===== config.mk =====
export PLATFORM = asap7
export DESIGN_NAME = seq_mult_cla
export DESIGN_NICKNAME = d
export VERILOG_FILES = /design/src/rtl/seq_mult_cla.sv
export SDC_FILE = /design/constraint.sdc
export NUM_CORES = 1
export LEC_CHECK = 0
export BUFFER_PORTS_ARGS = -buffer_cell BUFx2_ASAP7_75t_R
export CAP_MARGIN = 0
export CORE_ASPECT_RATIO = 0.75
export CORE_UTILIZATION = 50
export CORNER = TC
export CTS_CLUSTER_SIZE = 14
export DETAILED_ROUTE_END_ITERATION = 7
export GPL_TIMING_DRIVEN = 0
export PLACE_DENSITY = 0.72
export SLEW_MARGIN = 40
export SYNTH_ARGS = -nofsm -noshare
export SYNTH_HDL_FRONTEND = slang
export SYNTH_SLANG_ARGS = --single-unit

===== constraint.sdc =====
# times in ps, capacitances in fF
create_clock -name clk -period 1090 [get_ports clk]
set_input_delay 327 -clock clk [delete_from_list [all_inputs] [get_ports clk]]
set_output_delay 327 -clock clk [all_outputs]
set_load 2 [all_outputs]

===== src/rtl/seq_mult_cla.sv =====
// seq_mult_cla: multi-cycle unsigned shift-and-add WIDTH x WIDTH multiplier on a claAdder.
// Optional overflow flag output enabled by defining SEQ_MULT_OVF_EN.
module claAdder #(
    parameter int WIDTH = 16
) (
    input  logic [WIDTH-1:0] a,
    input  logic [WIDTH-1:0] b,
    input  logic             cin,
    output logic [WIDTH-1:0] s,
    output logic             cout
);
    logic [WIDTH/4:0] c;
    assign c[0] = cin;
    for (genvar i = 0; i < WIDTH/4; i++) begin : g_slice
        logic [3:0] g, p, ci;
        assign g = a[4*i +: 4] & b[4*i +: 4];
        assign p = a[4*i +: 4] ^ b[4*i +: 4];
        // full lookahead inside each 4-bit slice, slices chained by group carry
        assign ci[0] = c[i];
        assign ci[1] = g[0] | (p[0] & c[i]);
        assign ci[2] = g[1] | (p[1] & g[0]) | (p[1] & p[0] & c[i]);
        assign ci[3] = g[2] | (p[2] & g[1]) | (p[2] & p[1] & g[0]) | (p[2] & p[1] & p[0] & c[i]);
        assign c[i+1] = g[3] | (p[3] & g[2]) | (p[3] & p[2] & g[1]) | (p[3] & p[2] & p[1] & g[0])
                      | (&p & c[i]);
        assign s[4*i +: 4] = p ^ ci;
    end
    assign cout = c[WIDTH/4];
endmodule

module seq_mult_cla #(
    parameter int WIDTH = 16,
    parameter int CNT_W = 5
) (
    input  logic               clk,
    input  logic               rst_n,
    input  logic               in_valid,
    output logic               in_ready,
    input  logic [WIDTH-1:0]   a,
    input  logic [WIDTH-1:0]   b,
    output logic               out_valid,
    input  logic               out_ready,
    output logic [2*WIDTH-1:0] product,
`ifdef SEQ_MULT_OVF_EN
    output logic               ovf,
`endif
    output logic               busy
);
    typedef enum logic [1:0] {IDLE, RUN, DONE} state_t;
    state_t state, state_nx;
    logic [WIDTH-1:0]   mcand, acc_hi, acc_lo, add_b, sum;
    logic [CNT_W-1:0]   cnt;
    logic               co, last;
    logic [2*WIDTH-1:0] acc_nx;

    assign last   = cnt == CNT_W'(WIDTH - 1);
    assign add_b  = acc_lo[0] ? mcand : '0;
    // carry becomes the new MSB as the 2*WIDTH+1 bit partial sum shifts right
    assign acc_nx = {co, sum, acc_lo[WIDTH-1:1]};

    claAdder #(.WIDTH(WIDTH)) u_add (
        .a   (acc_hi),
        .b   (add_b),
        .cin (1'b0),
        .s   (sum),
        .cout(co)
    );

    always_ff @(posedge clk or negedge rst_n)
        if (!rst_n) state <= IDLE;
        else        state <= state_nx;

    always_comb begin
        state_nx = (state == IDLE && in_valid)  ? RUN  :
                   (state == RUN  && last)      ? DONE :
                   (state == DONE && out_ready) ? IDLE : state;
    end

    always_comb begin
        in_ready  = state == IDLE;
        busy      = state == RUN;
        out_valid = state == DONE;
    end

    always_ff @(posedge clk or negedge rst_n) begin
        if (!rst_n) begin
            mcand   <= '0;
            acc_hi  <= '0;
            acc_lo  <= '0;
            cnt     <= '0;
            product <= '0;
        end else if (state == IDLE && in_valid) begin
            mcand  <= a;
            acc_hi <= '0;
            acc_lo <= b;
            cnt    <= '0;
        end else if (state == RUN) begin
            {acc_hi, acc_lo} <= acc_nx;
            product          <= acc_nx;
            cnt              <= cnt + CNT_W'(1);
        end
    end

`ifdef SEQ_MULT_OVF_EN
    always_ff @(posedge clk or negedge rst_n) begin
        if (!rst_n)                         ovf <= 1'b0;
        else if (state == RUN && last)      ovf <= |acc_nx[2*WIDTH-1:WIDTH];
        else if (state == DONE && out_ready) ovf <= 1'b0;
    end
`endif
endmodule


==> results of run 1 <==
==> stage by stage <==
| step | hold slack [ps] | utilization [%] | instance area [sq um] |
|---|---|---|---|
| floorplan | 55.0 | - | 73.1 |
| global placement | 56.2 | 59.4 | 80.4 |
| detailed placement | 56.9 | 59.9 | 81.1 |
| CTS | 55.9 | 61.3 | 83.0 |
| global route | 57.5 | 61.3 | 83.0 |
| finish | 56.0 | 61.3 | 83.0 |
==> power by group through the flow <==
stage,clock network (uW),registers [uW],logic (uW)
global placement,0,219,422
global route,66.8,220,450
detailed placement,0,220,428
CTS,64.0,217,430
floorplan,0,214,364
finish,63.3,217,429
==> layout make-up <==
| class | count | area (sq um) | area share (%) |
|---|---|---|---|
| sequential | 87 | 33.0 | 39.7 |
| multi-input combinational | 291 | 31.8 | 38.3 |
| timing repair buffer | 72 | 5.77 | 6.95 |
| tie | 87 | 3.81 | 4.58 |
| inverter | 53 | 2.32 | 2.79 |
| buffer | 31 | 2.27 | 2.74 |
| tap | 74 | 2.16 | 2.60 |
| clock buffer | 13 | 1.71 | 2.05 |
| clock inverter | 3 | 0.248 | 0.299 |
==> layout by cell type (no fill, tap or decap), drive strengths merged <==
| cell type | n |
|---|---|
| AND2 | 11 |
| AND3 | 22 |
| AO21 | 60 |
| AO221 | 6 |
| AO31 | 2 |
| AO32 | 5 |
| AOI21 | 16 |
| AOI211 | 16 |
| BUF | 116 |
| DFFASRHQN | 87 |
| FA | 5 |
| INV | 56 |
| MAJ | 8 |
| NAND2 | 15 |
| NOR2 | 41 |
| NOR3 | 1 |
| OA21 | 20 |
| OA211 | 2 |
| OAI21 | 14 |
| OAI22 | 1 |
| OR2 | 11 |
| OR3 | 8 |
| OR4 | 3 |
| TIEHI | 87 |
| XNOR2 | 20 |
| XOR2 | 4 |
==> final timing paths <==
check | depth (start not counted) | slack (ps) | endpoint | startpoint
max | 6 | 345 | busy | state[0]
min | 1 | 56 | cnt[4] | cnt[4]
max reg2reg | 17 | 441 | acc_hi[10] | acc_lo[0]
min reg2reg | 1 | 56 | cnt[4] | cnt[4]
max in group asynchronous | 2 | 748 | acc_hi[7] | rst_n
min in group asynchronous | 1 | 266 | product[12] | rst_n
==> synth_stat cells, types with 2 or more instances <==
cell type	count	area (sq um)
DFFASRHQNx1_ASAP7_75t_R	87	33.0
AO21x1_ASAP7_75t_R	60	5.25
INVx1_ASAP7_75t_R	53	2.32
NOR2x1_ASAP7_75t_R	41	3.59
BUFx2_ASAP7_75t_R	30	2.19
AND3x1_ASAP7_75t_R	22	1.92
OA21x2_ASAP7_75t_R	20	2.04
XNOR2x2_ASAP7_75t_R	19	3.05
AOI211x1_ASAP7_75t_R	16	2.80
AOI21x1_ASAP7_75t_R	16	1.87
NAND2x1_ASAP7_75t_R	15	1.31
OAI21x1_ASAP7_75t_R	14	1.63
AND2x2_ASAP7_75t_R	11	0.962
OR2x2_ASAP7_75t_R	11	0.962
MAJx2_ASAP7_75t_R	8	1.05
OR3x1_ASAP7_75t_R	8	0.700
AO221x1_ASAP7_75t_R	6	0.875
FAx1_ASAP7_75t_R	5	1.02
AO32x1_ASAP7_75t_R	4	0.467
OR4x1_ASAP7_75t_R	3	0.306
XOR2x2_ASAP7_75t_R	3	0.481
AO31x2_ASAP7_75t_R	2	0.467
OA211x2_ASAP7_75t_R	2	0.233
==> routing by layer <==
metal	vias up	global-route usage [%]	wire length, um	share of wire, %
M4	53	3.48	166	12
M5	0	2.34	51	3.6
M6	0	0	0	0
M2	2706	22.6	535	38
M7	-	0	0	0
M1	1774	-	-	-
M3	333	18.0	671	47
==> flip-flops by register name (all words and copies together), names as in the netlist <==
signal and cells:
cnt 5, acc_hi 16, product 32, mcand 16, state 2, acc_lo 16
==> cells by family after synthesis <==
logic type                 after synthesis  share of synthesized area [%]
AOI/OAI and AO/OA                      142                           22.9
xor gates and xnor gates                24                           5.59
adders and majority gates               13                           2.98
buffers and inverters                   84                           6.62
DFF                                     87                           47.5
other                                    1                         0.0630
and+or+nand+nor                        112                           14.3
==> results.md, run 1 <==
* Final weighted congestion in routability-driven placement at 0.559
* Cts bufs inserted at 9
* Hold-fix buffers at CTS at 0
* Total global-route track usage at 9.41%
* Max-cap viol count at 0
* Average cell area after synthesis at 0.150 sq um
* Worst Max-Slew Pin Slew at 90.2 ps
* Critical path cell sequence: INVx1, NAND2x1, INVx1, BUFx2, BUFx2, BUFx2
* Synthesized instance count at 463
* Root buf cell: BUFx4_ASAP7_75t_R
* Run status: finished clean
* Critical Path Most Common Cell: BUFx2_ASAP7_75t_R
* Number of synthesized register bits at 87
* Floorplan row count at 37
* Proportion of power drawn by the clock network at around 9%
* Number of buffers inserted by port buffering at 70
* Distinct cells, synth at 30
* Cell family contributing the most delay on the critical path: buffers and inverters
* Switching power as a share of total power at just over 40%
* Final number of hold-violating endpoints at 0
* Highest net fanout along the worst path at 10
* Final HPWL DP at approximately 1100 um
* Share of the cycle needed by the critical path after routing at between 60% and 70%
* Hold crit path type: flop to flop
* Die width at ~16 um
* Area Growth Syn to Fin at 19.7%
* Largest net degree at the start of global routing at 37
* Routed wire length at approximately 1400 um
* Final setup skew at 5.00 ps
* Average via count per standard cell at 6.84
* Tmin final at 745 ps
* Share of total power in combinational logic at 60.5%
* Fin cells at just over 700
* I/O pins at 71
* Required time of the worst setup path at 763 ps
* Final antenna-violating net count at 0
* Antenna diode count at 0
* Final max-slew violation count at 0
* Share of layout cells above drive strength 1 at about 30%
* Total via count after detailed routing at 4,866
* Start-to-end type of the worst setup path: flop to output pin
* Clock insertion delay at the later pin of the skew report at 66 ps
* Resized cells post-CTS at 0
* Achievable clock frequency at 1.34 GHz
* Sequential cell area fraction in the yosys report at 47.5%
* Global-route wire length before repair at 2280 um
* TritonCTS clock tree: done
* Fraction of synthesis flops using an asynchronous set or reset pin at 100%
* Die Footprint at 190 sq um
* Worst EP arrival at between 400 and 500 ps
* Area inside the core boundary at about 140 sq um
* Worst setup slack after placement at 424 ps
* Cell type of the slowest stage on the worst timing path: DFFASRHQNx1_ASAP7_75t_R
* Via count of the first global-routing pass at 4,578
* RSZ-0062 raised after global routing: no
* Postcts setup bufs at 0
* Final routed DRC violation total at 0
* Leakage at 0.0513 uW
* Type of origin of the critical path: flop
* Final worst slack at 345 ps
* Ys Warns at 1
* Primary flip-flop cell chosen by synthesis mapping: DFFASRHQNx1_ASAP7_75t_R
* Sequential share of power at 30.6%
* Initial DRT Pass Iterations at 4
* Nets at 673
* Total setup violations reported at the end of the flow at 0
* CTS max path bufs at 2
* Type of element capturing the critical path: output pin
* Net Switching at just under 300 uW
* Filler cells at roughly 730
* Highest ir drop seen on vdd at ~0.0018 V
* Post-Place Cells at 695
* Critical Path Max Stage Delay at 74 ps
* Overflow left after global routing at 0
* Ratio of total power to cell area at 8540 nW/um^2
* Cell area after synthesis at between 60 and 70 sq um
* Clock slew at the register clock pins of the worst setup and hold paths at 25 ps
* DRC violation total after the first TritonRoute iteration at 55
* CTS sink count at between 80 and 90
* Average routed wire per standard cell at 2.00 um
* Buffers and inverters on the worst path at 5
* Headroom to the max-slew limit at 71.8%
* Initial cell density of the core at 51.2%
* Power Total at 709 uW
* H-Tree Level Count at 3
* Accumulated negative setup slack at 0 ps
* Die span in y at 12.2 um
* Power Internal at 418 uW
(Power assumes the default switching activity.)
==> run 2, diff against run 1 <==
ABC_AREA = 1   (was default)
PLACE_DENSITY = 0.75   (was 0.72)
clock period = 680 ps   (was 1090 ps; I/O delays follow)
==> run 2 against run 1 <==
Against the previous run:
- die area down 3.4%
- global-route usage down 0.64 points
- wire length down 10%
- critical path depth up 8
- highest routed layer unchanged
- total power up 22%
- critical endpoint is now acc_hi[11]
- clock skew down 0.78 ps
- combinational power up 10%
- sequential share of layout area up 1.6 points
- area after synthesis down 3.9%
==> results.md, run 2 <==
* CTS sink count at 87 (unchanged)
* CTS max path bufs at 2 (unchanged)
* Area Growth Syn to Fin at 19.9% (was 19.7%)
* Type of element capturing the critical path: flop (was output pin)
* Cell area after synthesis at 66.7 sq um (was 69.4 sq um)
* Final weighted congestion in routability-driven placement at 0.554 (was 0.559)
* Share of layout cells above drive strength 1 at 21.4% (was 30.8%)
* Headroom to the max-slew limit at 76.2% (was 71.8%)
* Final max-slew violation count at 0 (unchanged)
* DRC violation total after the first TritonRoute iteration at 119 (was 55)
* Floorplan row count at 36 (was 37)
* TritonCTS clock tree: done (unchanged)
* Root buf cell: BUFx4_ASAP7_75t_R (unchanged)
* Postcts setup bufs at 0 (unchanged)
* Synthesized instance count at 471 (was 463)
* Final worst slack at 179 ps (was 345 ps)
* Worst setup slack after placement at 180 ps (was 424 ps)
* Required time of the worst setup path at 727 ps (was 763 ps)
* Largest net degree at the start of global routing at 37 (unchanged)
* Final routed DRC violation total at 0 (unchanged)
* Cell family contributing the most delay on the critical path: simple AND/OR/NAND/NOR gates (was buffers and inverters)
* Ratio of total power to cell area at 10,800 nW/um^2 (was 8540 nW/um^2)
* Commonest cells after routing, fill and taps aside: BUFx2_ASAP7_75t_R, DFFASRHQNx1_ASAP7_75t_R, TIEHIx1_ASAP7_75t_R, INVx1_ASAP7_75t_R, NOR2x1_ASAP7_75t_R (was BUFx2_ASAP7_75t_R, DFFASRHQNx1_ASAP7_75t_R, TIEHIx1_ASAP7_75t_R, AO21x1_ASAP7_75t_R, INVx1_ASAP7_75t_R)
* Average via count per standard cell at 6.45 (was 6.84)
* Fraction of synthesis flops using an asynchronous set or reset pin at 100% (unchanged)
* Initial DRT Pass Iterations at 4 (unchanged)
* Via count of the first global-routing pass at 4,353 (was 4,578)
* Run status: finished clean (unchanged)
* DP Area at 78.3 sq um (was 81.1 sq um)
* Die Footprint at 184 sq um (was 190 sq um)
* Share of the core filled with cells in the final layout at 61.9% (was 61.3%)
* Type of origin of the critical path: flop (unchanged)
* Ys Warns at 1 (unchanged)
* Final design instance area without fill at 79.9 sq um (was 83.0 sq um)
* Multi-input gate area at 28.3 sq um (was 31.8 sq um)
* Buffers and inverters on the worst path at 4 (was 5)
* Main combinational cell family by area after synthesis: compound AO/OA/AOI/OAI gates (unchanged)
* Sequential cell area fraction in the yosys report at 49.5% (was 47.5%)
* Die span in y at 12.0 um (was 12.2 um)
* Overflow left after global routing at 0 (unchanged)
* Routed wire length at 1280 um (was 1430 um)
* Nets at 681 (was 673)
* Worst Max-Slew Pin Slew at 76.0 ps (was 90.2 ps)
* Post-Place Cells at 701 (was 695)
* Basic-gate share of the synthesized area counting and, or, nand and nor cells at 18.8% (was 14.3%)
* Total global-route track usage at 8.77% (was 9.41%)
* Critical Path Max Stage Delay at 82 ps (was 74 ps)
* Number of buffers inserted by port buffering at 70 (unchanged)
* Initial cell density of the core at 51.6% (was 51.2%)
* Cell type of the slowest stage on the worst timing path: DFFASRHQNx1_ASAP7_75t_R (unchanged)
* Total setup violations reported at the end of the flow at 0 (unchanged)
* Start-to-end type of the worst setup path: flop to flop (was flop to output pin)
* M2 wire length at 485 um (was 535 um)
* Final antenna-violating net count at 0 (unchanged)
* Length of routed M3 wiring at 597 um (was 671 um)
* Final setup skew at 4.23 ps (was 5.00 ps)
* Highest ir drop seen on vdd at 0.00273 V (was 0.00180 V)
* Most common cell in the netlist: DFFASRHQNx1_ASAP7_75t_R (unchanged)
* Final HPWL DP at 974 um (was 1060 um)
* Most common cell after layout, fill and taps aside: BUFx2_ASAP7_75t_R (unchanged)
* H-Tree Level Count at 3 (unchanged)
* Average cell area after synthesis at 0.142 sq um (was 0.150 sq um)
* Cts bufs inserted at 9 (unchanged)
* Commonest cells in the synthesized netlist: DFFASRHQNx1_ASAP7_75t_R, INVx1_ASAP7_75t_R, NOR2x1_ASAP7_75t_R (was DFFASRHQNx1_ASAP7_75t_R, AO21x1_ASAP7_75t_R, INVx1_ASAP7_75t_R)
* Synthesized-area fraction occupied by adder cells at 1.53% (was 2.98%)
* Flip-flop count of the largest register, all copies and words added at 32 (unchanged)
* Average routed wire per standard cell at 1.78 um (was 2.00 um)
* Critical path cell sequence: BUFx12f, BUFx4f, OR3x1, FAx1, OR2x2, AND2x2, AOI21x1, OAI21x1, AOI21x1, INVx1, FAx1, INVx1, AND3x1, AO21x1 (was INVx1, NAND2x1, INVx1, BUFx2, BUFx2, BUFx2)
* RSZ-0062 raised after global routing: no (unchanged)
* Hold crit path type: flop to flop (unchanged)
* Post-synthesis compound-gate area fraction at 20.7% (was 22.9%)
* Uppermost metal layer occupied by signal nets: M5 (unchanged)
* Fin cells at 716 (was 711)
* Achievable clock frequency at 2.00 GHz
* Resized cells post-CTS at 0 (unchanged)
* Die width at 15.3 um (was 15.6 um)
* Filler cells at 681 (was 731)
* Share of the cycle needed by the critical path after routing at between 70% and 80%
* Max-cap viol count at 0 (unchanged)
* Leakage at 0.0504 uW (was 0.0513 uW)
* Worst EP arrival at 548 ps (was 418 ps)
* Primary flip-flop cell chosen by synthesis mapping: DFFASRHQNx1_ASAP7_75t_R (unchanged)
* Clock slew at the register clock pins of the worst setup and hold paths at 25 ps (about the same)
* Area share of xor/xnor cells in the synthesized design at 1.49% (was 5.59%)
* Number of synthesized register bits at 87 (unchanged)
* Distinct cells, synth at 29 (was 30)
* Total via count after detailed routing at 4,617 (was 4,866)
* Highest net fanout along the worst path at 10 (unchanged)
* Portion of synthesized cell area occupied by the leading cell type at 49.5% (was 47.5%)
* Cell types occupying the most area after synthesis: DFFASRHQNx1_ASAP7_75t_R, NOR2x1_ASAP7_75t_R, AO21x1_ASAP7_75t_R, INVx1_ASAP7_75t_R, OAI21x1_ASAP7_75t_R (was DFFASRHQNx1_ASAP7_75t_R, AO21x1_ASAP7_75t_R, NOR2x1_ASAP7_75t_R, XNOR2x2_ASAP7_75t_R, AOI211x1_ASAP7_75t_R)
* Area used by sequential logic in the layout at 33.0 sq um (unchanged)
* Routed length on M4 at 150 um (was 166 um)
* Largest area contributor in the netlist: DFFASRHQNx1_ASAP7_75t_R (unchanged)
* Area inside the core boundary at 129 sq um (was 135 sq um)
* Tmin final at 501 ps
* I/O pins at 71 (unchanged)
* Register ranked first by flip-flop count: product (unchanged)
* Accumulated negative setup slack at 0 ps (unchanged)
* Clock insertion delay at the later pin of the skew report at 64 ps (was 66 ps)
* Hold-fix buffers at CTS at 0 (unchanged)
* Antenna diode count at 0 (unchanged)
* Global-route wire length before repair at 2090 um (was 2280 um)
* Final number of hold-violating endpoints at 0 (unchanged)
-- run 2: changes by cell type after synthesis, sizes merged, moves of 10 or more --
cell    before  now
BUF         31   20
AO21        60   70
NOR2        41   81
XNOR2       20    1
OA21        20    7
OAI21       14   24
INV         53   82
OAI22        1   18
AOI211      16    0
-- run 2: logic make-up (layout without fill, tap and decap cells) --
kind of cell | after synthesis | in the layout
flip-flops | 87 | 87
other | 1 | 87
AO/OA/AOI/OAI | 132 | 132
AND/OR/NAND/NOR | 138 | 138
buffers and inverters | 102 | 189
adder cells (fa/ha/maj) | 5 | 5
XOR/XNOR | 6 | 6
-- run 2: final timing paths --
path / slack, ps / depth (start not counted) / endpoint / start
worst min register to register: 59 / 1 / acc_lo[12] / acc_lo[12]
max in group asynchronous: 471 / 2 / cnt[1] / rst_n
worst min-delay path: 59 / 1 / acc_lo[12] / acc_lo[12]
worst max-delay path: 179 / 14 / acc_hi[11] / acc_lo[0]
min in group asynchronous: 139 / 1 / product[31] / rst_n
worst max register to register: 179 / 14 / acc_hi[11] / acc_lo[0]
-- run 2: power breakdown --
part           internal [uW]  switching [uW]
Clock                   39.2            49.4
Combinational            208             265
Sequential               255            49.7
Total                    503             364
-- run 2: cell type report --
class / count / area share, %
Tap cell: 72 / 2.63
Sequential cell: 87 / 41.3
Tie cell: 87 / 4.76
Clock inverter: 2 / 0.219
Inverter: 82 / 4.52
Clock buffer: 13 / 1.81
Buffer: 20 / 2.12
Timing Repair Buffer: 72 / 7.22
Multi-Input combinational cell: 281 / 35.4
-- run 2: metrics by stage --
stage / hold slack (ps) / power (uW)
floorplan: 57.4 / 697
CTS: 58.5 / 869
global route: 60.6 / 901
detailed placement: 59.3 / 782
finish: 58.5 / 867
global placement: 59.2 / 774
-- run 2: worst reg2reg max path: cells and delay by family, from the launching register on --
kind | cells | stage delay (ps)
buf+inv | 4 | 96
compound gates | 4 | 97
simple gates | 4 | 125
flops | 1 | 82
fa+ha+maj | 2 | 85
-- run 2: per-layer routing --
| layer | track usage, % | up-vias |
|---|---|---|
| M1 | - | 1734 |
| M2 | 21.6 | 2505 |
| M3 | 16.6 | 331 |
| M4 | 2.94 | 47 |
| M5 | 2.17 | 0 |
| M6 | 0 | 0 |
| M7 | 0 | - |
